This run uses the ASAP7 PDK with modified .lib files. The gates' delay, capacitance and power values were changed, so the results differ from those of the original ASAP7. The other PDK files (.lef, .gds, wire RC) are unchanged.

File: config.mk
export PLATFORM = asap7
export DESIGN_NAME = pipe_control_flat
export DESIGN_NICKNAME = d
export VERILOG_FILES = /design/src/rtl/pipe_control_if.sv /design/src/rtl/pipe_control.sv /design/src/flat_wrapper.sv
export SDC_FILE = /design/constraint.sdc
export NUM_CORES = 1
export LEC_CHECK = 0
export ABC_AREA = 1
export BUFFER_PORTS_ARGS = -buffer_cell BUFx2_ASAP7_75t_R
export CAP_MARGIN = 0
export CORE_UTILIZATION = 64
export CORNER = TC
export CTS_BUF_LIST = BUFx4_ASAP7_75t_R BUFx8_ASAP7_75t_R
export CTS_CLUSTER_DIAMETER = 40
export DETAILED_ROUTE_END_ITERATION = 7
export PLACE_DENSITY_LB_ADDON = 0.05
export SLEW_MARGIN = 30
export SYNTH_ARGS = -nofsm -noshare
export SYNTH_HDL_FRONTEND = slang
export SYNTH_SLANG_ARGS = --single-unit
export TC_NLDM_LIB_FILES = /design/modified/asap7sc7p5t_AO_RVT_TT_nldm_211120.lib /design/modified/asap7sc7p5t_INVBUF_RVT_TT_nldm_220122.lib /design/modified/asap7sc7p5t_OA_RVT_TT_nldm_211120.lib /design/modified/asap7sc7p5t_SIMPLE_RVT_TT_nldm_211120.lib /design/modified/asap7sc7p5t_SEQ_RVT_TT_nldm_220123.lib
File: constraint.sdc
# times in ps, capacitances in fF
create_clock -name clk -period 665 [get_ports clk]
set_clock_uncertainty 10 [all_clocks]
set_input_delay 133 -clock clk [delete_from_list [all_inputs] [get_ports clk]]
set_output_delay 133 -clock clk [all_outputs]
set_load 5 [all_outputs]
File: src/rtl/pipe_control_if.sv
// Handshake bundle between the pipeline sequencer and its neighbours.
//   slave  : sequencer side (takes hazard/jmp/memory flags, drives controls)
//   master : environment side (drives the flags, observes the controls)
// Signals:
//   hazard, jmp, mem_req, mem_ack       : status flags into the sequencer
//   f_en, d_en, e_en                     : per-stage advance enables
//   d_bubble, e_bubble, flush            : invalidate / squash controls
//   busy, stall_count[CNT_W], deadlock   : status out of the sequencer
interface pipe_control_if #(
    parameter int CNT_W = 16
);
    logic             hazard;
    logic             jmp;
    logic             mem_req;
    logic             mem_ack;
    logic             f_en;
    logic             d_en;
    logic             e_en;
    logic             d_bubble;
    logic             e_bubble;
    logic             flush;
    logic             busy;
    logic [CNT_W-1:0] stall_count;
    logic             deadlock;

    modport master (
        output hazard, jmp, mem_req, mem_ack,
        input  f_en, d_en, e_en, d_bubble, e_bubble, flush, busy,
               stall_count, deadlock
    );

    modport slave (
        input  hazard, jmp, mem_req, mem_ack,
        output f_en, d_en, e_en, d_bubble, e_bubble, flush, busy,
               stall_count, deadlock
    );
endinterface

File: src/rtl/pipe_control.sv
// Stall/flush sequencer for a 3-stage (fetch/decode/execute) pipeline.
// Combines the hazard detector, taken jumps and the data-memory handshake
// into per-stage advance enables and bubble/flush controls. Control outputs
// are decoded combinationally from the state and the current inputs; state,
// counters and the sticky deadlock flag are registered.
// Ports:
//   clk  : rising-edge clock
//   rst  : asynchronous, active-low reset (all outputs read 0 while low)
//   pif  : pipe_control_if.slave bundle (flags in, controls/status out)
module pipe_control #(
    parameter int FLUSH_CYCLES = 2,
    parameter int MAX_STALL    = 64,
    parameter int CNT_W        = 16
) (
    input  logic           clk,
    input  logic           rst,
    pipe_control_if.slave  pif
);
    localparam int FC_W = (FLUSH_CYCLES > 1) ? $clog2(FLUSH_CYCLES + 1) : 1;
    localparam int HC_W = $clog2(MAX_STALL + 1);

    typedef enum logic [1:0] {RUN, FLUSH, MEMWAIT} state_t;

    state_t           state_q,    state_d;
    logic [FC_W-1:0]  cnt_q,      cnt_d;
    logic [HC_W-1:0]  hcnt_q,     hcnt_d;
    logic [CNT_W-1:0] stall_q,    stall_d;
    logic             deadlock_q, deadlock_d;

    logic f_en_c, d_en_c, e_en_c, d_bub_c, e_bub_c, flush_c;

    always_comb begin
        state_d    = state_q;
        cnt_d      = cnt_q;
        hcnt_d     = '0;
        deadlock_d = deadlock_q;
        f_en_c     = 1'b0;
        d_en_c     = 1'b0;
        e_en_c     = 1'b0;
        d_bub_c    = 1'b0;
        e_bub_c    = 1'b0;
        flush_c    = 1'b0;

        case (state_q)
            RUN: begin
                if (pif.jmp) begin
                    f_en_c  = 1'b1;
                    d_en_c  = 1'b1;
                    e_en_c  = 1'b1;
                    d_bub_c = 1'b1;
                    e_bub_c = 1'b1;
                    flush_c = 1'b1;
                    if (FLUSH_CYCLES > 1) begin
                        state_d = FLUSH;
                        cnt_d   = FC_W'(FLUSH_CYCLES - 1);
                    end
                end else if (pif.mem_req && !pif.mem_ack) begin
                    state_d = MEMWAIT;
                end else if (pif.mem_req && pif.mem_ack) begin
                    f_en_c = 1'b1;
                    d_en_c = 1'b1;
                    e_en_c = 1'b1;
                end else if (pif.hazard) begin
                    // Hold fetch/decode, let execute drain with a bubble.
                    e_en_c  = 1'b1;
                    e_bub_c = 1'b1;
                    // hcnt holds at MAX_STALL-1 so it cannot wrap.
                    hcnt_d  = (hcnt_q == HC_W'(MAX_STALL - 1)) ? hcnt_q
                                                                : hcnt_q + HC_W'(1);
                    if (hcnt_q == HC_W'(MAX_STALL - 1)) begin
                        deadlock_d = 1'b1;
                    end
                end else begin
                    f_en_c = 1'b1;
                    d_en_c = 1'b1;
                    e_en_c = 1'b1;
                end
            end

            FLUSH: begin
                // Decode holds squashed contents, so hazard is not consulted.
                f_en_c  = 1'b1;
                d_en_c  = 1'b1;
                e_en_c  = 1'b1;
                d_bub_c = 1'b1;
                e_bub_c = 1'b1;
                if (pif.jmp) begin
                    flush_c = 1'b1;
                    cnt_d   = FC_W'(FLUSH_CYCLES - 1);
                end else if (cnt_q == FC_W'(1)) begin
                    state_d = RUN;
                    cnt_d   = '0;
                end else begin
                    cnt_d = cnt_q - FC_W'(1);
                end
            end

            MEMWAIT: begin
                // Execute is frozen; only the memory acknowledge matters.
                if (pif.mem_ack) begin
                    f_en_c  = 1'b1;
                    d_en_c  = 1'b1;
                    e_en_c  = 1'b1;
                    state_d = RUN;
                end
            end

            default: begin
                state_d = RUN;
            end
        endcase

        stall_d = (!f_en_c && (stall_q != {CNT_W{1'b1}})) ? stall_q + CNT_W'(1)
                                                           : stall_q;
    end

    always_ff @(posedge clk or negedge rst) begin
        if (!rst) begin
            state_q    <= RUN;
            cnt_q      <= '0;
            hcnt_q     <= '0;
            stall_q    <= '0;
            deadlock_q <= 1'b0;
        end else begin
            state_q    <= state_d;
            cnt_q      <= cnt_d;
            hcnt_q     <= hcnt_d;
            stall_q    <= stall_d;
            deadlock_q <= deadlock_d;
        end
    end

    // Decoded controls are gated so that nothing advances while reset is low.
    assign pif.f_en        = rst & f_en_c;
    assign pif.d_en        = rst & d_en_c;
    assign pif.e_en        = rst & e_en_c;
    assign pif.d_bubble    = rst & d_bub_c;
    assign pif.e_bubble    = rst & e_bub_c;
    assign pif.flush       = rst & flush_c;
    assign pif.busy        = rst & (state_q != RUN);
    assign pif.stall_count = stall_q;
    assign pif.deadlock    = deadlock_q;
endmodule
File: src/flat_wrapper.sv
// flat-port wrapper written by rule: the top's interface ports become plain ports
module pipe_control_flat 
#(
    parameter int FLUSH_CYCLES = 2,
    parameter int MAX_STALL    = 64,
    parameter int CNT_W        = 16
)
  (clk, rst, pif_hazard, pif_jmp, pif_mem_req, pif_mem_ack, pif_f_en, pif_d_en, pif_e_en, pif_d_bubble, pif_e_bubble, pif_flush, pif_busy, pif_stall_count, pif_deadlock);
  pipe_control_if #(.CNT_W(CNT_W)) pif_i ();
  input  logic clk;
  input  logic rst;
  input wire logic [$bits(pif_i.hazard)-1:0] pif_hazard;
  input wire logic [$bits(pif_i.jmp)-1:0] pif_jmp;
  input wire logic [$bits(pif_i.mem_req)-1:0] pif_mem_req;
  input wire logic [$bits(pif_i.mem_ack)-1:0] pif_mem_ack;
  output wire logic [$bits(pif_i.f_en)-1:0] pif_f_en;
  output wire logic [$bits(pif_i.d_en)-1:0] pif_d_en;
  output wire logic [$bits(pif_i.e_en)-1:0] pif_e_en;
  output wire logic [$bits(pif_i.d_bubble)-1:0] pif_d_bubble;
  output wire logic [$bits(pif_i.e_bubble)-1:0] pif_e_bubble;
  output wire logic [$bits(pif_i.flush)-1:0] pif_flush;
  output wire logic [$bits(pif_i.busy)-1:0] pif_busy;
  output wire logic [$bits(pif_i.stall_count)-1:0] pif_stall_count;
  output wire logic [$bits(pif_i.deadlock)-1:0] pif_deadlock;
  assign pif_i.hazard = pif_hazard;
  assign pif_i.jmp = pif_jmp;
  assign pif_i.mem_req = pif_mem_req;
  assign pif_i.mem_ack = pif_mem_ack;
  assign pif_f_en = pif_i.f_en;
  assign pif_d_en = pif_i.d_en;
  assign pif_e_en = pif_i.e_en;
  assign pif_d_bubble = pif_i.d_bubble;
  assign pif_e_bubble = pif_i.e_bubble;
  assign pif_flush = pif_i.flush;
  assign pif_busy = pif_i.busy;
  assign pif_stall_count = pif_i.stall_count;
  assign pif_deadlock = pif_i.deadlock;
  pipe_control #(.FLUSH_CYCLES(FLUSH_CYCLES), .MAX_STALL(MAX_STALL), .CNT_W(CNT_W)) u_core (.clk(clk), .rst(rst), .pif(pif_i));
endmodule
File: asap7_excerpts/config.mk
# Some lines of asap7/config.mk
# A value set with ?= is a default, which the design's own settings replace.
export DONT_USE_CELLS          = *x1p*_ASAP7* *xp*_ASAP7*
export DONT_USE_CELLS          += SDF* ICG*
export IO_PLACER_H             ?= M4
export IO_PLACER_V             ?= M5
export PLACE_DENSITY ?= 0.60
export MIN_ROUTING_LAYER       ?= M2
export MIN_CLK_ROUTING_LAYER   ?= M4
export MAX_ROUTING_LAYER       ?= M7
File: asap7_excerpts/tech.lef
# Some lines of asap7/lef/asap7_tech_1x_201209.lef
LAYER M2
  TYPE ROUTING ;
  DIRECTION HORIZONTAL ;
  WIDTH 0.018 ;
  PITCH 0.045 0.036 ;
END M2
LAYER M3
  TYPE ROUTING ;
  DIRECTION VERTICAL ;
  PITCH 0.036 ;
  WIDTH 0.018 ;
END M3
LAYER M4
  TYPE ROUTING ;
  DIRECTION HORIZONTAL ;
  PITCH 0.048 ;
  WIDTH 0.024 ;
END M4
LAYER M5
  TYPE ROUTING ;
  DIRECTION VERTICAL ;
  PITCH 0.048 ;
  WIDTH 0.024 ;
END M5
LAYER M6
  TYPE ROUTING ;
  DIRECTION HORIZONTAL ;
  PITCH 0.064 ;
  WIDTH 0.032 ;
END M6
LAYER M7
  TYPE ROUTING ;
  DIRECTION VERTICAL ;
  PITCH 0.064 ;
  WIDTH 0.032 ;
  TYPE ROUTING ;
  DIRECTION VERTICAL ;
END M7
# Some lines of asap7/lef/asap7sc7p5t_28_R_1x_220121a.lef
SITE asap7sc7p5t
  CLASS CORE ;
  SIZE 0.054 BY 0.270 ;
END asap7sc7p5t
File: asap7_excerpts/setRC.tcl
# Some lines of asap7/setRC.tcl
# Resistance in kohm and capacitance in fF, per um of wire. Final timing uses extracted values instead.
set_layer_rc -layer M2 -resistance 4.62311E-02 -capacitance 1.84542E-01
set_layer_rc -layer M3 -resistance 3.63251E-02 -capacitance 1.53955E-01
set_layer_rc -layer M4 -resistance 2.03083E-02 -capacitance 1.89434E-01
set_layer_rc -layer M5 -resistance 1.93005E-02 -capacitance 1.71593E-01
set_layer_rc -layer M6 -resistance 1.18619E-02 -capacitance 1.76146E-01
set_layer_rc -layer M7 -resistance 1.25311E-02 -capacitance 1.47030E-01
set_wire_rc -signal -resistance 3.23151E-02 -capacitance 1.73323E-01
set_wire_rc -clock -resistance 5.13971E-02 -capacitance 1.44549E-01
File: asap7_excerpts/modified/cells.lib
/* modified .lib (not the original values) */
/* Excerpt of the modified library that the flow read. Cells: for some kinds of gate, the type with
   the most total area after synthesis of run 1. It also covers part of the worst setup path after
   layout of run 1. Delay tables are given for some arcs of that path, cut to the rows and columns
   near its slews and loads. Of an arc's conditions, only those that set its delay on the path are
   kept. Further tables are examples, with their first few index points only. Units and nominal
   conditions, the same in each file, are given once. Other cells, attributes and tables are
   omitted. */
/* /design/modified/asap7sc7p5t_AO_RVT_TT_nldm_211120.lib (modified) */
library (asap7sc7p5t_AO_RVT_TT_nldm_211120) {
  delay_model : table_lookup;
  capacitive_load_unit (1,ff);
  leakage_power_unit : "1pW";
  time_unit : "1ps";
  voltage_unit : "1V";
  input_threshold_pct_fall : 50;
  input_threshold_pct_rise : 50;
  nom_voltage : 0.7;
  output_threshold_pct_fall : 50;
  output_threshold_pct_rise : 50;
  slew_lower_threshold_pct_fall : 10;
  slew_lower_threshold_pct_rise : 10;
  slew_upper_threshold_pct_fall : 90;
  slew_upper_threshold_pct_rise : 90;
  lu_table_template (delay_template_7x7_x1) {
    variable_1 : input_net_transition;
    variable_2 : total_output_net_capacitance;
  }
  cell (AO21x1_ASAP7_75t_R) {
    area : 0.08748;
    leakage_power () {
      value : 207.479;
    }
    pin (Y) {
      direction : output;
      function : "(A1 * A2) + (B)";
      timing () {
        related_pin : "A1";
        timing_sense : positive_unate;
        timing_type : combinational;
        cell_rise (delay_template_7x7_x1) {
          index_1 ("5, 10");
          index_2 ("0.72, 1.44, 2.88");
          values ( \
            "15.3139, 18.3197, 23.7814", \
            "16.3315, 19.3358, 24.7925" \
          );
        }
      }
    }
    pin (A1) {
      direction : input;
      capacitance : 0.717272;
    }
    pin (A2) {
      direction : input;
      capacitance : 0.735326;
    }
    pin (B) {
      direction : input;
      capacitance : 0.736251;
    }
  }
}
/* /design/modified/asap7sc7p5t_INVBUF_RVT_TT_nldm_220122.lib (modified) */
library (asap7sc7p5t_INVBUF_RVT_TT_nldm_211120) {
  lu_table_template (delay_template_7x7_x1) {
    variable_1 : input_net_transition;
    variable_2 : total_output_net_capacitance;
  }
  cell (BUFx12f_ASAP7_75t_R) {
    area : 0.26244;
    leakage_power () {
      value : 1219.63;
    }
    pin (Y) {
      direction : output;
      function : "A";
    }
    pin (A) {
      direction : input;
      capacitance : 2.31945;
    }
  }
  cell (BUFx2_ASAP7_75t_R) {
    area : 0.0729;
    pin (Y) {
      direction : output;
      function : "A";
      timing () {
        related_pin : "A";
        timing_sense : positive_unate;
        timing_type : combinational;
        cell_fall (delay_template_7x7_x1) {
          index_1 ("5, 10, 20");
          index_2 ("1.44, 2.88, 5.76, 11.52, 23.04, 46.08, 92.16");
          values ( \
            "17.5455, 20.4418, 25.4415, 34.6358, 52.529, 88.165, 159.268", \
            "19.1466, 22.0635, 27.0637, 36.2585, 54.1845, 89.8002, 160.926", \
            "22.6426, 25.4781, 30.4147, 39.7064, 57.6236, 93.3064, 164.427" \
          );
        }
      }
    }
    pin (A) {
      direction : input;
      capacitance : 0.528936;
    }
  }
  cell (INVx1_ASAP7_75t_R) {
    area : 0.04374;
    leakage_power () {
      value : 99.7597;
    }
    pin (Y) {
      direction : output;
      function : "!A";
      timing () {
        related_pin : "A";
        timing_sense : negative_unate;
        timing_type : combinational;
        cell_rise (delay_template_7x7_x1) {
          index_1 ("5, 10");
          index_2 ("0.72, 1.44, 2.88");
          values ( \
            "5.38758, 7.67618, 12.1489", \
            "6.7855, 9.0604, 13.5041" \
          );
        }
      }
    }
    pin (A) {
      direction : input;
      capacitance : 0.805906;
    }
  }
}
/* /design/modified/asap7sc7p5t_OA_RVT_TT_nldm_211120.lib (modified) */
library (asap7sc7p5t_OA_RVT_TT_nldm_211120) {
  lu_table_template (delay_template_7x7_x1) {
    variable_1 : input_net_transition;
    variable_2 : total_output_net_capacitance;
  }
  cell (OA211x2_ASAP7_75t_R) {
    area : 0.11664;
    leakage_power () {
      value : 310.554;
    }
    pin (Y) {
      direction : output;
      function : "(A1 * B * C) + (A2 * B * C)";
      timing () {
        related_pin : "C";
        timing_sense : positive_unate;
        timing_type : combinational;
        when : "(A1 * A2 * B)";
        cell_fall (delay_template_7x7_x1) {
          index_1 ("80, 160, 320");
          index_2 ("1.44, 2.88");
          values ( \
            "65.3731, 69.5901", \
            "88.229, 92.9172", \
            "120.788, 126.367" \
          );
        }
      }
    }
    pin (A1) {
      direction : input;
      capacitance : 0.571068;
    }
    pin (A2) {
      direction : input;
      capacitance : 0.604782;
    }
    pin (B) {
      direction : input;
      capacitance : 0.46076;
    }
    pin (C) {
      direction : input;
      capacitance : 0.473211;
    }
  }
}
/* /design/modified/asap7sc7p5t_SIMPLE_RVT_TT_nldm_211120.lib (modified) */
library (asap7sc7p5t_SIMPLE_RVT_TT_nldm_211120) {
  lu_table_template (delay_template_7x7_x1) {
    variable_1 : input_net_transition;
    variable_2 : total_output_net_capacitance;
  }
  power_lut_template (power_template_7x7_x1) {
    variable_1 : input_transition_time;
    variable_2 : total_output_net_capacitance;
  }
  cell (AND3x1_ASAP7_75t_R) {
    area : 0.08748;
    leakage_power () {
      value : 226.71;
    }
    pin (Y) {
      direction : output;
      function : "(A * B * C)";
      timing () {
        related_pin : "A";
        timing_sense : positive_unate;
        timing_type : combinational;
        cell_rise (delay_template_7x7_x1) {
          index_1 ("5, 10, 20");
          index_2 ("0.72, 1.44");
          values ( \
            "15.5513, 18.2368", \
            "16.4713, 19.1904", \
            "18.5062, 21.1471" \
          );
        }
      }
    }
    pin (A) {
      direction : input;
      capacitance : 0.636935;
    }
    pin (B) {
      direction : input;
      capacitance : 0.597256;
    }
    pin (C) {
      direction : input;
      capacitance : 0.596473;
    }
  }
  cell (NAND2x1_ASAP7_75t_R) {
    area : 0.08748;
    leakage_power () {
      value : 166.049;
    }
    pin (Y) {
      direction : output;
      function : "(!A) + (!B)";
      timing () {
        related_pin : "A";
        timing_sense : negative_unate;
        timing_type : combinational;
        cell_rise (delay_template_7x7_x1) {
          index_1 ("5, 10, 20");
          index_2 ("0.72, 1.44");
          values ( \
            "6.33003, 8.13819", \
            "7.37642, 9.24394", \
            "9.60793, 11.4402" \
          );
        }
      }
      internal_power () {
        related_pin : "B";
        rise_power (power_template_7x7_x1) {
          index_1 ("5, 10, 20");
          index_2 ("0.72, 1.44, 2.88");
          values ( \
            "0.180322, 0.187495, 0.193305", \
            "0.173228, 0.178848, 0.185349", \
            "0.166211, 0.170487, 0.176964" \
          );
        }
      }
    }
    pin (A) {
      direction : input;
      capacitance : 1.16842;
    }
    pin (B) {
      direction : input;
      capacitance : 1.16859;
    }
  }
  cell (NOR2x1_ASAP7_75t_R) {
    area : 0.08748;
    leakage_power () {
      value : 138.686;
    }
    pin (Y) {
      direction : output;
      function : "(!A * !B)";
      timing () {
        related_pin : "A";
        timing_sense : negative_unate;
        timing_type : combinational;
        cell_rise (delay_template_7x7_x1) {
          index_1 ("5, 10");
          index_2 ("0.72, 1.44, 2.88");
          values ( \
            "8.16661, 10.6354, 15.4988", \
            "9.48967, 11.9779, 16.8667" \
          );
        }
      }
      internal_power () {
        related_pin : "B";
        rise_power (power_template_7x7_x1) {
          index_1 ("5, 10, 20");
          index_2 ("0.72, 1.44");
          values ( \
            "0.223519, 0.2279", \
            "0.216433, 0.223173", \
            "0.211567, 0.215159" \
          );
        }
      }
    }
    pin (A) {
      direction : input;
      capacitance : 0.981333;
    }
    pin (B) {
      direction : input;
      capacitance : 0.996836;
    }
  }
  cell (OR2x2_ASAP7_75t_R) {
    area : 0.08748;
    leakage_power () {
      value : 322.9;
    }
    pin (Y) {
      direction : output;
      function : "(A) + (B)";
      timing () {
        related_pin : "A";
        timing_sense : positive_unate;
        timing_type : combinational;
        cell_rise (delay_template_7x7_x1) {
          index_1 ("5, 10, 20");
          index_2 ("1.44, 2.88, 5.76");
          values ( \
            "13.4569, 15.9106, 20.3001", \
            "14.74, 17.2053, 21.5968", \
            "17.1891, 19.6227, 24.0124" \
          );
        }
      }
    }
    pin (A) {
      direction : input;
      capacitance : 0.450978;
    }
    pin (B) {
      direction : input;
      capacitance : 0.46348;
    }
  }
  cell (TIEHIx1_ASAP7_75t_R) {
    area : 0.04374;
    leakage_power () {
      value : 1.69229;
    }
    pin (H) {
      direction : output;
      function : "1";
    }
  }
  cell (XOR2x2_ASAP7_75t_R) {
    area : 0.16038;
    leakage_power () {
      value : 337.406;
    }
    pin (Y) {
      direction : output;
      function : "(A * !B) + (!A * B)";
      timing () {
        related_pin : "A";
        timing_sense : positive_unate;
        timing_type : combinational;
        when : "!B";
        cell_rise (delay_template_7x7_x1) {
          index_1 ("5, 10");
          index_2 ("1.44, 2.88, 5.76");
          values ( \
            "24.4132, 28.5535, 35.6494", \
            "25.6916, 29.8292, 36.9249" \
          );
        }
      }
    }
    pin (A) {
      direction : input;
      capacitance : 0.95767;
    }
    pin (B) {
      direction : input;
      capacitance : 1.01091;
    }
  }
}
/* /design/modified/asap7sc7p5t_SEQ_RVT_TT_nldm_220123.lib (modified) */
library (asap7sc7p5t_SEQ_RVT_TT_nldm_220123) {
  lu_table_template (delay_template_7x7) {
    variable_1 : input_net_transition;
    variable_2 : total_output_net_capacitance;
  }
  power_lut_template (passive_power_template_7x1) {
    variable_1 : input_transition_time;
  }
  cell (DFFASRHQNx1_ASAP7_75t_R) {
    area : 0.37908;
    leakage_power () {
      value : 608.851;
    }
    pin (QN) {
      direction : output;
      function : "IQN";
      timing () {
        related_pin : "CLK";
        timing_sense : non_unate;
        timing_type : rising_edge;
        cell_rise (delay_template_7x7) {
          index_1 ("5, 10, 20");
          index_2 ("0.72, 1.44, 2.88");
          values ( \
            "50.2603, 55.3431, 63.7016", \
            "51.9505, 57.0317, 65.3958", \
            "55.2388, 60.3369, 68.692" \
          );
        }
      }
    }
    pin (CLK) {
      direction : input;
      capacitance : 0.449012;
      internal_power () {
        when : "(!D * !RESETN * !SETN * !QN)";
        rise_power (passive_power_template_7x1) {
          index_1 ("5, 10");
          values ( \
            "0.416542, 0.412008" \
          );
        }
      }
    }
    pin (D) {
      direction : input;
      capacitance : 0.544829;
    }
    pin (RESETN) {
      direction : input;
      capacitance : 0.717596;
    }
    pin (SETN) {
      direction : input;
      capacitance : 1.04707;
    }
    ff (IQN,IQNN) {
      clear : "!SETN";
      clocked_on : "CLK";
      next_state : "!D";
      preset : "!RESETN";
    }
  }
}
# results with the modified .lib
# Use of the excerpt's cells after synthesis of run 1
# synth_cell_usage
cell	count	area_um2
DFFASRHQNx1	28	10.614
NAND2x1	83	7.261
NOR2x1	24	2.100
XOR2x2	10	1.604
INVx1	30	1.312
AND3x1	8	0.700
AO21x1	7	0.612
BUFx12f	1	0.262
OR2x2	3	0.262
OA211x2	1	0.117
BUFx2	1	0.073
TIEHIx1	1	0.044
other types (15)	26	3.514
total	223	28.475

# Slew, load and delay along the final worst setup path of run 1
# With extracted wires. A load is pins plus wire; the timer also models wire resistance, so a delay can differ from the table's value at that load.
# layout_path_start
path_type	input to output
input_arrival_ps	133.0
# layout_arcs
cell	pins	edges	input_wire_delay_ps	input_slew_ps	output_load_fF	cell_delay_ps
BUFx2	A -> Y	fall -> fall	0.0	0.1	26.03	53.7
OA211x2	C -> Y	fall -> fall	1.3	94.5	0.62	67.1
BUFx2	A -> Y	fall -> fall	0.0	14.9	5.26	27.5
# layout_capture
arrival_time_ps	283.3
required_ps	522.0
path_slack_ps	238.7

# results with the modified .lib
==> results.tsv, run 1 <==
metric	value	unit
placer congestion estimate	0.514	
setup_tns	0	ps
worst-case reg-to-reg path depth	8	
yosys warns	1	
Final period util	64.1	%
clock-pin slew on the worst setup and hold paths	28	ps
Power Dens Cells	6990	nW/µm²
f_max	2350	MHz
via count	1824	
Setup WS pre-CTS	237	ps
Die H	8.67	µm
Hold Buf Count CTS	0	
Synth area leaders	DFFASRHQNx1, NAND2x1, NOR2x1	
antenna-violating nets left	0	
prevailing post-synth register cell	DFFASRHQNx1	
fin crit period	426	ps
Leak	0.0407	µW
Avg Cell Area, Syn	0.128	µm²
Post-DP HPWL	328	µm
gr ovfl total	0	
most frequent cells in the layout	NAND2x1, INVx1, BUFx2, DFFASRHQNx1, TIEHIx1	
Req. time, crit path	522	ps
later-pin clock latency in the skew report	52	ps
Pre-antenna DRT Iters	2	
Crit Path Max Fanout	31	
die outline width	8.67	µm
die area	75.2	µm²
drt via density	5.58	
first-pass GRT wire length	709	µm
largest net degree at the start of global routing	32	
TritonCTS Buffers	3	
Max Cap Viol	0	
critical path class	in -> out	
area of the multi-input gates	15.8	µm²
flops & latches, synth	28	
Hold Fails Final Rpt	0	
Cell Area, Synth	28.5	µm²
Mapped Cells	223	
depth of the CTS H-tree	1	
status	complete, no violations	
ys async rst share	100	%
Setup crit end kind	output pin	
starting density of the core	66.2	%
initial DRC count	39	
WP data arrival	283	ps
register area share after synthesis	37.3	%
Nets	286	
max-slew violations	0	
FP Rows	24	
Routed WL	415	µm
vias in the first global route	1735	
crit start category	primary input	
area grow syn2layout	15.8	%
core area	43.0	µm²
Root Buffer Master	BUFx4	
RSZ-0062 raised after global routing	no	
filler cell count	240	
post-synthesis cell type count	27	
Clock Sinks	28	
slew at the pin with the worst max-slew slack	120	ps
Setup Viol. Count Final	0	
Slew headroom	62.6	%
I/O Buffers	29	
CTS tree	done	
worst vdd ir	1700	µV
Yosys top cell by area	DFFASRHQNx1	
drt wl/cell	1.27	µm
Post-route DRC	0	
I/O pin total	30	
CTS resizes	0	
clock buffer depth	2	
Post CTS Setup Buffer Count	0	
register area	10.6	µm²
Hold Path Class	reg -> reg	
commonest non-fill, non-tap cell in the layout	NAND2x1	
n_diodes	0	
post-synth top area share	37.3	%
Hold Path Cell Cnt	1	
GRT Resource Usage Total	7.19	%
share of cells above drive strength 1	20.4	%
Worst Setup Slack, final	239	ps
## state kept, by name (all words and copies together) (netlist names)
name                    cells
u_core.pif.stall_count     16
u_core.hcnt_q               7
u_core.cnt_q                2
u_core.state_q              2
u_core.pif.deadlock         1
## stage by stage
step / area, µm² / hold WS [ps] / util [%] / power, µW / std cells
finish: 33.0 / 41.5 / 76.6 / 231 / 327
global route: 33.0 / 42.2 / 76.6 / 238 / 327
CTS: 33.0 / 41.8 / 76.6 / 232 / 327
detailed placement: 32.6 / 42.2 / 75.7 / 207 / 323
global placement: 32.6 / 42.4 / 75.7 / 206 / 323
floorplan: 29.7 / 40.6 / - / 200 / 250
## path summary, 6_finish.rpt
| check | startpoint | to | slack [ps] |
|---|---|---|---|
| max | rst | pif_e_bubble | 239 |
| min | u_core.pif.deadlock | u_core.pif.deadlock | 42 |
| max reg2reg | u_core.pif.stall_count[0] | u_core.pif.stall_count[11] | 399 |
| min reg2reg | u_core.pif.deadlock | u_core.pif.deadlock | 42 |
| max in group asynchronous | rst | u_core.pif.stall_count[8] | 532 |
| min in group asynchronous | rst | u_core.hcnt_q[5] | 86 |
## final cells by class
type | instances | area share [%]
inverters | 32 | 4.47
tie cells | 28 | 3.72
multi-input cells | 158 | 47.9
well taps | 48 | 4.25
repair buffers | 29 | 6.41
clock inverters | 1 | 0.177
flip-flops and latches | 28 | 32.2
clock buffers | 3 | 0.929
## where the power goes
| group | switching [µW] | leakage, µW | internal (µW) |
|---|---|---|---|
| clock network | 14.5 | 0.000633 | 11.6 |
| registers | 11.7 | 0.00887 | 70.6 |
| logic | 81.5 | 0.0312 | 40.7 |
## kinds of logic (layout without fill, tap and decap cells)
family          Yosys count  after routing  share of synthesized area, %
xor+xnor                 10             10                          5.63
other cells               1             28                         0.154
flops                    28             28                          37.3
buf+inv                  36             65                          7.17
compound gates            9              9                          3.17
simple gates            139            139                          46.6
## critical path: stages
cell and delay [ps]:
BUFx2 54, OA211x2 67, BUFx2 27
## routing by layer
layer	global-route usage (%)	wire, µm	up-vias
M1	-	-	749
M2	15.7	157	978
M3	15.3	220	76
M4	1.78	26	21
M5	1.98	11	0
M6	0	0	0
M7	0	0	-
## synth_stat cells, types with 2 or more instances
cell and n:
AND2x2 2, NOR2x1 24, XOR2x2 10, NAND2x2 2
AND3x1 8, NAND3x1 7, DFFASRHQNx1 28, INVx1 30
OR2x2 3, OR3x1 3, NAND2x1 83, NOR2x2 2
AO21x1 7
(Power assumes the default switching activity.)
==> run 2: changes to the inputs <==
--- a/config.mk
+++ b/config.mk
@@ -5,10 +5,10 @@
 export SDC_FILE = /design/constraint.sdc
 export NUM_CORES = 1
 export LEC_CHECK = 0
-export ABC_AREA = 1
+export ABC_AREA = 0
 export BUFFER_PORTS_ARGS = -buffer_cell BUFx2_ASAP7_75t_R
 export CAP_MARGIN = 0
-export CORE_UTILIZATION = 64
+export CORE_UTILIZATION = 52
 export CORNER = TC
 export CTS_BUF_LIST = BUFx4_ASAP7_75t_R BUFx8_ASAP7_75t_R
 export CTS_CLUSTER_DIAMETER = 40
==> constraint.sdc (replaced) <==
# times in ps, capacitances in fF
create_clock -name clk -period 350 [get_ports clk]
set_clock_uncertainty 10 [all_clocks]
set_input_delay 70 -clock clk [delete_from_list [all_inputs] [get_ports clk]]
set_output_delay 70 -clock clk [all_outputs]
set_load 5 [all_outputs]
# results with the modified .lib
==> results.tsv, run 2 <==
metric	value	unit	change
status	complete, no violations		unchanged
commonest cells in the netlist	DFFASRHQNx1, INVx1, AND3x1		was NAND2x1, INVx1, DFFASRHQNx1
Final period util	90.9	%	
clock-pin slew on the worst setup and hold paths	28	ps	about the same
depth of the CTS H-tree	1		unchanged
Yosys top cell by area	DFFASRHQNx1		unchanged
Crit Path Max Fanout	11		was 31
worst-case reg-to-reg path depth	5		was 8
Avg Cell Area, Syn	0.147	µm²	was 0.128 µm²
r2r setup slk	98	ps	was 399 ps
n_diodes	0		unchanged
drt via density	6.01		was 5.58
max incr delay on CP	76	ps	was 67 ps
worst vdd ir	3020	µV	was 1700 µV
Nets	225		was 286
Post-route DRC	0		unchanged
Max Cap Viol	0		unchanged
Routed WL	388	µm	was 415 µm
Hold Buf Count CTS	0		unchanged
f_max	3140	MHz	
CP Cell Sequence	AND5x2 > NOR3x1 > AND2x2 > BUFx2		was BUFx2 > OA211x2 > BUFx2
RSZ-0062 raised after global routing	no		unchanged
FP Rows	24		unchanged
Hold Path Class	in -> async		was reg -> reg
placer congestion estimate	0.503		was 0.514
post-synth top area share	46.1	%	was 37.3%
via count	1599		was 1824
post-synthesis cell type count	29		was 27
slowest CP cell	DFFASRHQNx1		was OA211x2
Setup Viol. Count Final	0		unchanged
Buf/Inv on CP	1		was 2
reg2reg end	u_core.pif.stall_count[1]		was u_core.pif.stall_count[11]
Synth area leaders	DFFASRHQNx1, XNOR2x1, INVx1		was DFFASRHQNx1, NAND2x1, NOR2x1
Die H	8.65	µm	was 8.67 µm
I/O Buffers	29		unchanged
starting density of the core	53.9	%	was 66.2%
prevailing post-synth register cell	DFFASRHQNx1		unchanged
Top Family by Delay on Critical Path	simple AND/OR/NAND/NOR gates		was buffers and inverters
Root Buffer Master	BUFx4		unchanged
Slew headroom	77.5	%	was 62.6%
share of cells above drive strength 1	27.1	%	was 20.4%
register area share after synthesis	46.1	%	was 37.3%
largest net degree at the start of global routing	18		was 32
Mapped Cells	157		was 223
vias in the first global route	1465		was 1735
CTS tree	done		unchanged
Hold Fails Final Rpt	0		unchanged
TritonCTS Buffers	3		unchanged
Pre-antenna DRT Iters	2		unchanged
first-pass GRT wire length	642	µm	was 709 µm
max-slew violations	0		unchanged
Largest register FFs	16		unchanged
Leak	0.0364	µW	was 0.0407 µW
gr ovfl total	0		unchanged
most frequent cells in the layout	BUFx2, DFFASRHQNx1, TIEHIx1, INVx1, AND3x1		was NAND2x1, INVx1, BUFx2, DFFASRHQNx1, TIEHIx1
crit start category	flip-flop		was primary input
ys async rst share	100	%	unchanged
later-pin clock latency in the skew report	52	ps	about the same
die area	74.9	µm²	was 75.2 µm²
Power Dens Cells	15200	nW/µm²	was 6990 nW/µm²
flops & latches, synth	28		unchanged
WL M4	41	µm	was 26 µm
filler cell count	238		was 240
wire length on M3	187	µm	was 220 µm
critical path class	reg -> out		was in -> out
antenna-violating nets left	0		unchanged
clock buffer depth	2		unchanged
slew at the pin with the worst max-slew slack	71.9	ps	was 120 ps
setup_tns	0	ps	unchanged
routed length on M2	148	µm	was 157 µm
die outline width	8.65	µm	was 8.67 µm
area grow syn2layout	21.5	%	was 15.8%
commonest non-fill, non-tap cell in the layout	BUFx2		was NAND2x1
drt wl/cell	1.46	µm	was 1.27 µm
CTS resizes	0		unchanged
core area	42.7	µm²	was 43.0 µm²
Cell Area, Synth	23.0	µm²	was 28.5 µm²
Post CTS Setup Buffer Count	0		unchanged
I/O pin total	30		unchanged
yosys warns	1		unchanged
Req. time, crit path	270	ps	was 522 ps
fin crit period	318	ps	
Clock Sinks	28		unchanged
initial DRC count	18		was 39
Reg2Reg Launch Point	u_core.pif.stall_count[8]		was u_core.pif.stall_count[0]
Hold Slack	8.07	ps	was 41.5 ps
GRT Resource Usage Total	6.50	%	was 7.19%
Post-DP HPWL	297	µm	was 328 µm
most common cell in the synthesized netlist	DFFASRHQNx1		was NAND2x1
Setup crit end kind	output pin		unchanged
WP data arrival	238	ps	was 283 ps
run 2: how the worst max path moves through the flow:
stage	start	slack [ps]	to	cells past startpoint
after floorplan	pif_jmp	71	pif_f_en	6
after global placement	pif_jmp	57	pif_d_en	6
after detailed placement	pif_jmp	55	pif_f_en	6
after CTS	u_core.state_q[0]	3	pif_f_en	4
after global routing	u_core.state_q[1]	25	pif_d_en	4
final	u_core.state_q[1]	32	pif_f_en	4
run 2: final cells by class:
cell class,instances,area (µm²),share of cell area [%]
Sequential cell,28,10.6,37.9
Multi-Input combinational cell,94,10.4,37.2
Timing Repair Buffer,36,2.73,9.74
Tap cell,48,1.40,5.00
Inverter,28,1.24,4.43
Tie cell,28,1.22,4.38
Clock buffer,3,0.306,1.09
Clock inverter,1,0.0583,0.208
run 2: cell families (layout without fill, tap and decap cells):
logic type	after synthesis	count (layout)	synth area share (%)
flops	28	28	46.1
other cells	1	28	0.190
simple gates	58	58	25.1
compound gates	24	24	11.0
xor+xnor	12	12	9.06
buf+inv	34	68	8.49
run 2: per-stage QoR:
step | setup WS (ps) | instances | util (%) | total power [µW] | cell area, µm²
final | 31.9 | 266 | 65.5 | 424 | 28.0
after global routing | 24.8 | 266 | 65.5 | 436 | 28.0
after CTS | 2.65 | 261 | 64.5 | 422 | 27.5
after detailed placement | 55.5 | 257 | 63.7 | 374 | 27.2
after global placement | 56.6 | 257 | 63.7 | 373 | 27.2
after floorplan | 71.4 | 184 | - | 333 | 24.2
run 2: layer usage:
layer  share of wire [%]  vias to the layer above  global-route usage, %
M7                     0                        -                      0
M6                     0                        0                      0
M5                   2.8                        0                   2.00
M4                    11                       14                   2.07
M3                    48                      102                   12.5
M2                    38                      883                   15.2
M1                     -                      600                      -
run 2: power by group:
group	total [µW]	switching (µW)	internal, µW
sequential	202	30.7	171
clock	50.5	28.4	22.1
combinational	172	97.6	74.0
run 2: worst reg2reg max path, stage by stage (launching register included):
cell and delay, ps:
DFFASRHQNx1 79, OR4x1 40, OR4x1 30, OR3x1 37
AND3x2 24, XNOR2x1 12
==> run 3: changes to the inputs <==
--- a/config.mk
+++ b/config.mk
@@ -14,6 +14,7 @@
 export CTS_CLUSTER_DIAMETER = 40
 export DETAILED_ROUTE_END_ITERATION = 7
 export PLACE_DENSITY_LB_ADDON = 0.05
+export RECOVER_POWER = 50
 export SLEW_MARGIN = 30
 export SYNTH_ARGS = -nofsm -noshare
 export SYNTH_HDL_FRONTEND = slang
# results with the modified .lib
==> results.tsv, run 3 (same netlist as run 2, synthesis figures left out) <==
metric	value	unit	change
fin crit period	318	ps	about the same
max incr delay on CP	57	ps	was 76 ps
largest net degree at the start of global routing	18		unchanged
Setup crit end kind	output pin		unchanged
later-pin clock latency in the skew report	52	ps	about the same
via count	1594		was 1599
Hold Path Class	in -> async		unchanged
core area	42.7	µm²	unchanged
Power Dens Cells	15200	nW/µm²	about the same
antenna-violating nets left	0		unchanged
area grow syn2layout	21.3	%	was 21.5%
Req. time, crit path	270	ps	about the same
die area	74.9	µm²	unchanged
CTS resizes	0		unchanged
share of cells above drive strength 1	27.1	%	unchanged
Max Cap Viol	0		unchanged
dpl cell area	27.2	µm²	unchanged
commonest non-fill, non-tap cell in the layout	BUFx2		unchanged
CP Cell Sequence	BUFx3 > AND5x2 > NOR3x1 > AND2x2 > BUFx2		was AND5x2 > NOR3x1 > AND2x2 > BUFx2
RSZ-0062 raised after global routing	no		unchanged
WP data arrival	238	ps	about the same
placer congestion estimate	0.503		unchanged
Routed WL	387	µm	was 388 µm
setup_tns	0	ps	unchanged
worst vdd ir	3020	µV	about the same
Root Buffer Master	BUFx4		unchanged
critical path class	reg -> out		unchanged
Nets	225		unchanged
Slew headroom	77.8	%	was 77.5%
clock-pin slew on the worst setup and hold paths	28	ps	about the same
wire length on M3	187	µm	unchanged
Post-DP HPWL	297	µm	unchanged
placed cell count	257		unchanged
Hold Slack	7.88	ps	was 8.07 ps
drt wl/cell	1.45	µm	was 1.46 µm
GRT Resource Usage Total	6.50	%	unchanged
max-slew violations	0		unchanged
Largest register FFs	16		unchanged
FP Rows	24		unchanged
highest metal used	M5		unchanged
clock buffer depth	2		unchanged
gr ovfl total	0		unchanged
n_diodes	0		unchanged
total power	424	µW	about the same
slew at the pin with the worst max-slew slack	71.1	ps	was 71.9 ps
Top Family by Delay on Critical Path	simple AND/OR/NAND/NOR gates		unchanged
most frequent cells in the layout	BUFx2, DFFASRHQNx1, TIEHIx1, INVx1, AND3x1		unchanged
Leak	0.0362	µW	was 0.0364 µW
Buf/Inv on CP	2		was 1
status	complete, no violations		unchanged
Clock Sinks	28		unchanged
fin area	27.9	µm²	was 28.0 µm²
CTS tree	done		unchanged
Post-route DRC	0		unchanged
drt via density	5.99		was 6.01
depth of the CTS H-tree	1		unchanged
vias in the first global route	1465		unchanged
Setup Viol. Count Final	0		unchanged
I/O pin total	30		unchanged
I/O Buffers	29		unchanged
slowest CP cell	DFFASRHQNx1		unchanged
first-pass GRT wire length	642	µm	unchanged
WL M4	43	µm	was 41 µm
crit start category	flip-flop		unchanged
Die H	8.65	µm	unchanged
Pre-antenna DRT Iters	2		unchanged
routed length on M2	145	µm	was 148 µm
post-route insts no fill	266		unchanged
TritonCTS Buffers	3		unchanged
starting density of the core	53.9	%	unchanged
die outline width	8.65	µm	unchanged
initial DRC count	16		was 18
f_max	3150	MHz	was 3140 MHz
Crit Path Max Fanout	11		unchanged
Hold Fails Final Rpt	0		unchanged
Final period util	90.8	%	was 90.9%
[run 3: cell count changes in the layout (fill, tap and decap cells not counted)]
cell | before | now
BUFx2 | 29 | 32
BUFx3 | 7 | 4
[run 3: metal layers]
metal	up-vias	track usage, %
M1	600	-
M2	872	15.2
M5	0	2.00
M7	-	0
M6	0	0
M4	14	2.07
M3	108	12.5
[run 3: per-stage QoR]
step / utilization [%] / setup slack (ps)
detailed placement: 63.7 / 55.5
global placement: 63.7 / 56.6
CTS: 64.5 / 2.65
global route: 65.4 / 25.0
finish: 65.4 / 32.3
floorplan: - / 71.4
[run 3: area by class of cell]
| class | count | area [µm²] |
|---|---|---|
| tie cells | 28 | 1.22 |
| clock inverters | 1 | 0.0583 |
| clock buffers | 3 | 0.306 |
| well taps | 48 | 1.40 |
| multi-input cells | 94 | 10.4 |
| fillers | 241 | 14.8 |
| inverters | 28 | 1.24 |
| repair buffers | 36 | 2.68 |
| flip-flops and latches | 28 | 10.6 |
[run 3: timing repair]
item,in CTS,in global routing
hold buffers,0,0
setup endpoints to repair,0,2
setup buffers,0,5
[run 3: power by group]
part           switching, µW  total, µW  internal (µW)  leakage (µW)
clock network           28.5       50.6           22.1      0.000633
registers               30.8        202            171        0.0104
logic                   97.3        171           73.7        0.0252
[run 3: worst reg2reg max path, delay by kind of cell (launching register included)]
kind	cells	stage delay, ps
flip-flops	1	79
AND/OR/NAND/NOR	4	131
XOR/XNOR	1	12
[run 3: worst paths after layout]
kind                                      startpoint                        end  slack, ps  cells after the start
min reg2reg                      u_core.pif.deadlock        u_core.pif.deadlock         51                      2
max                                u_core.state_q[0]                   pif_f_en         32                      5
max reg2reg                u_core.pif.stall_count[8]  u_core.pif.stall_count[1]         99                      5
max in group asynchronous                        rst  u_core.pif.stall_count[3]        258                      2
min                                              rst        u_core.pif.deadlock          8                      1
min in group clk                         pif_mem_ack          u_core.state_q[1]         24                      3
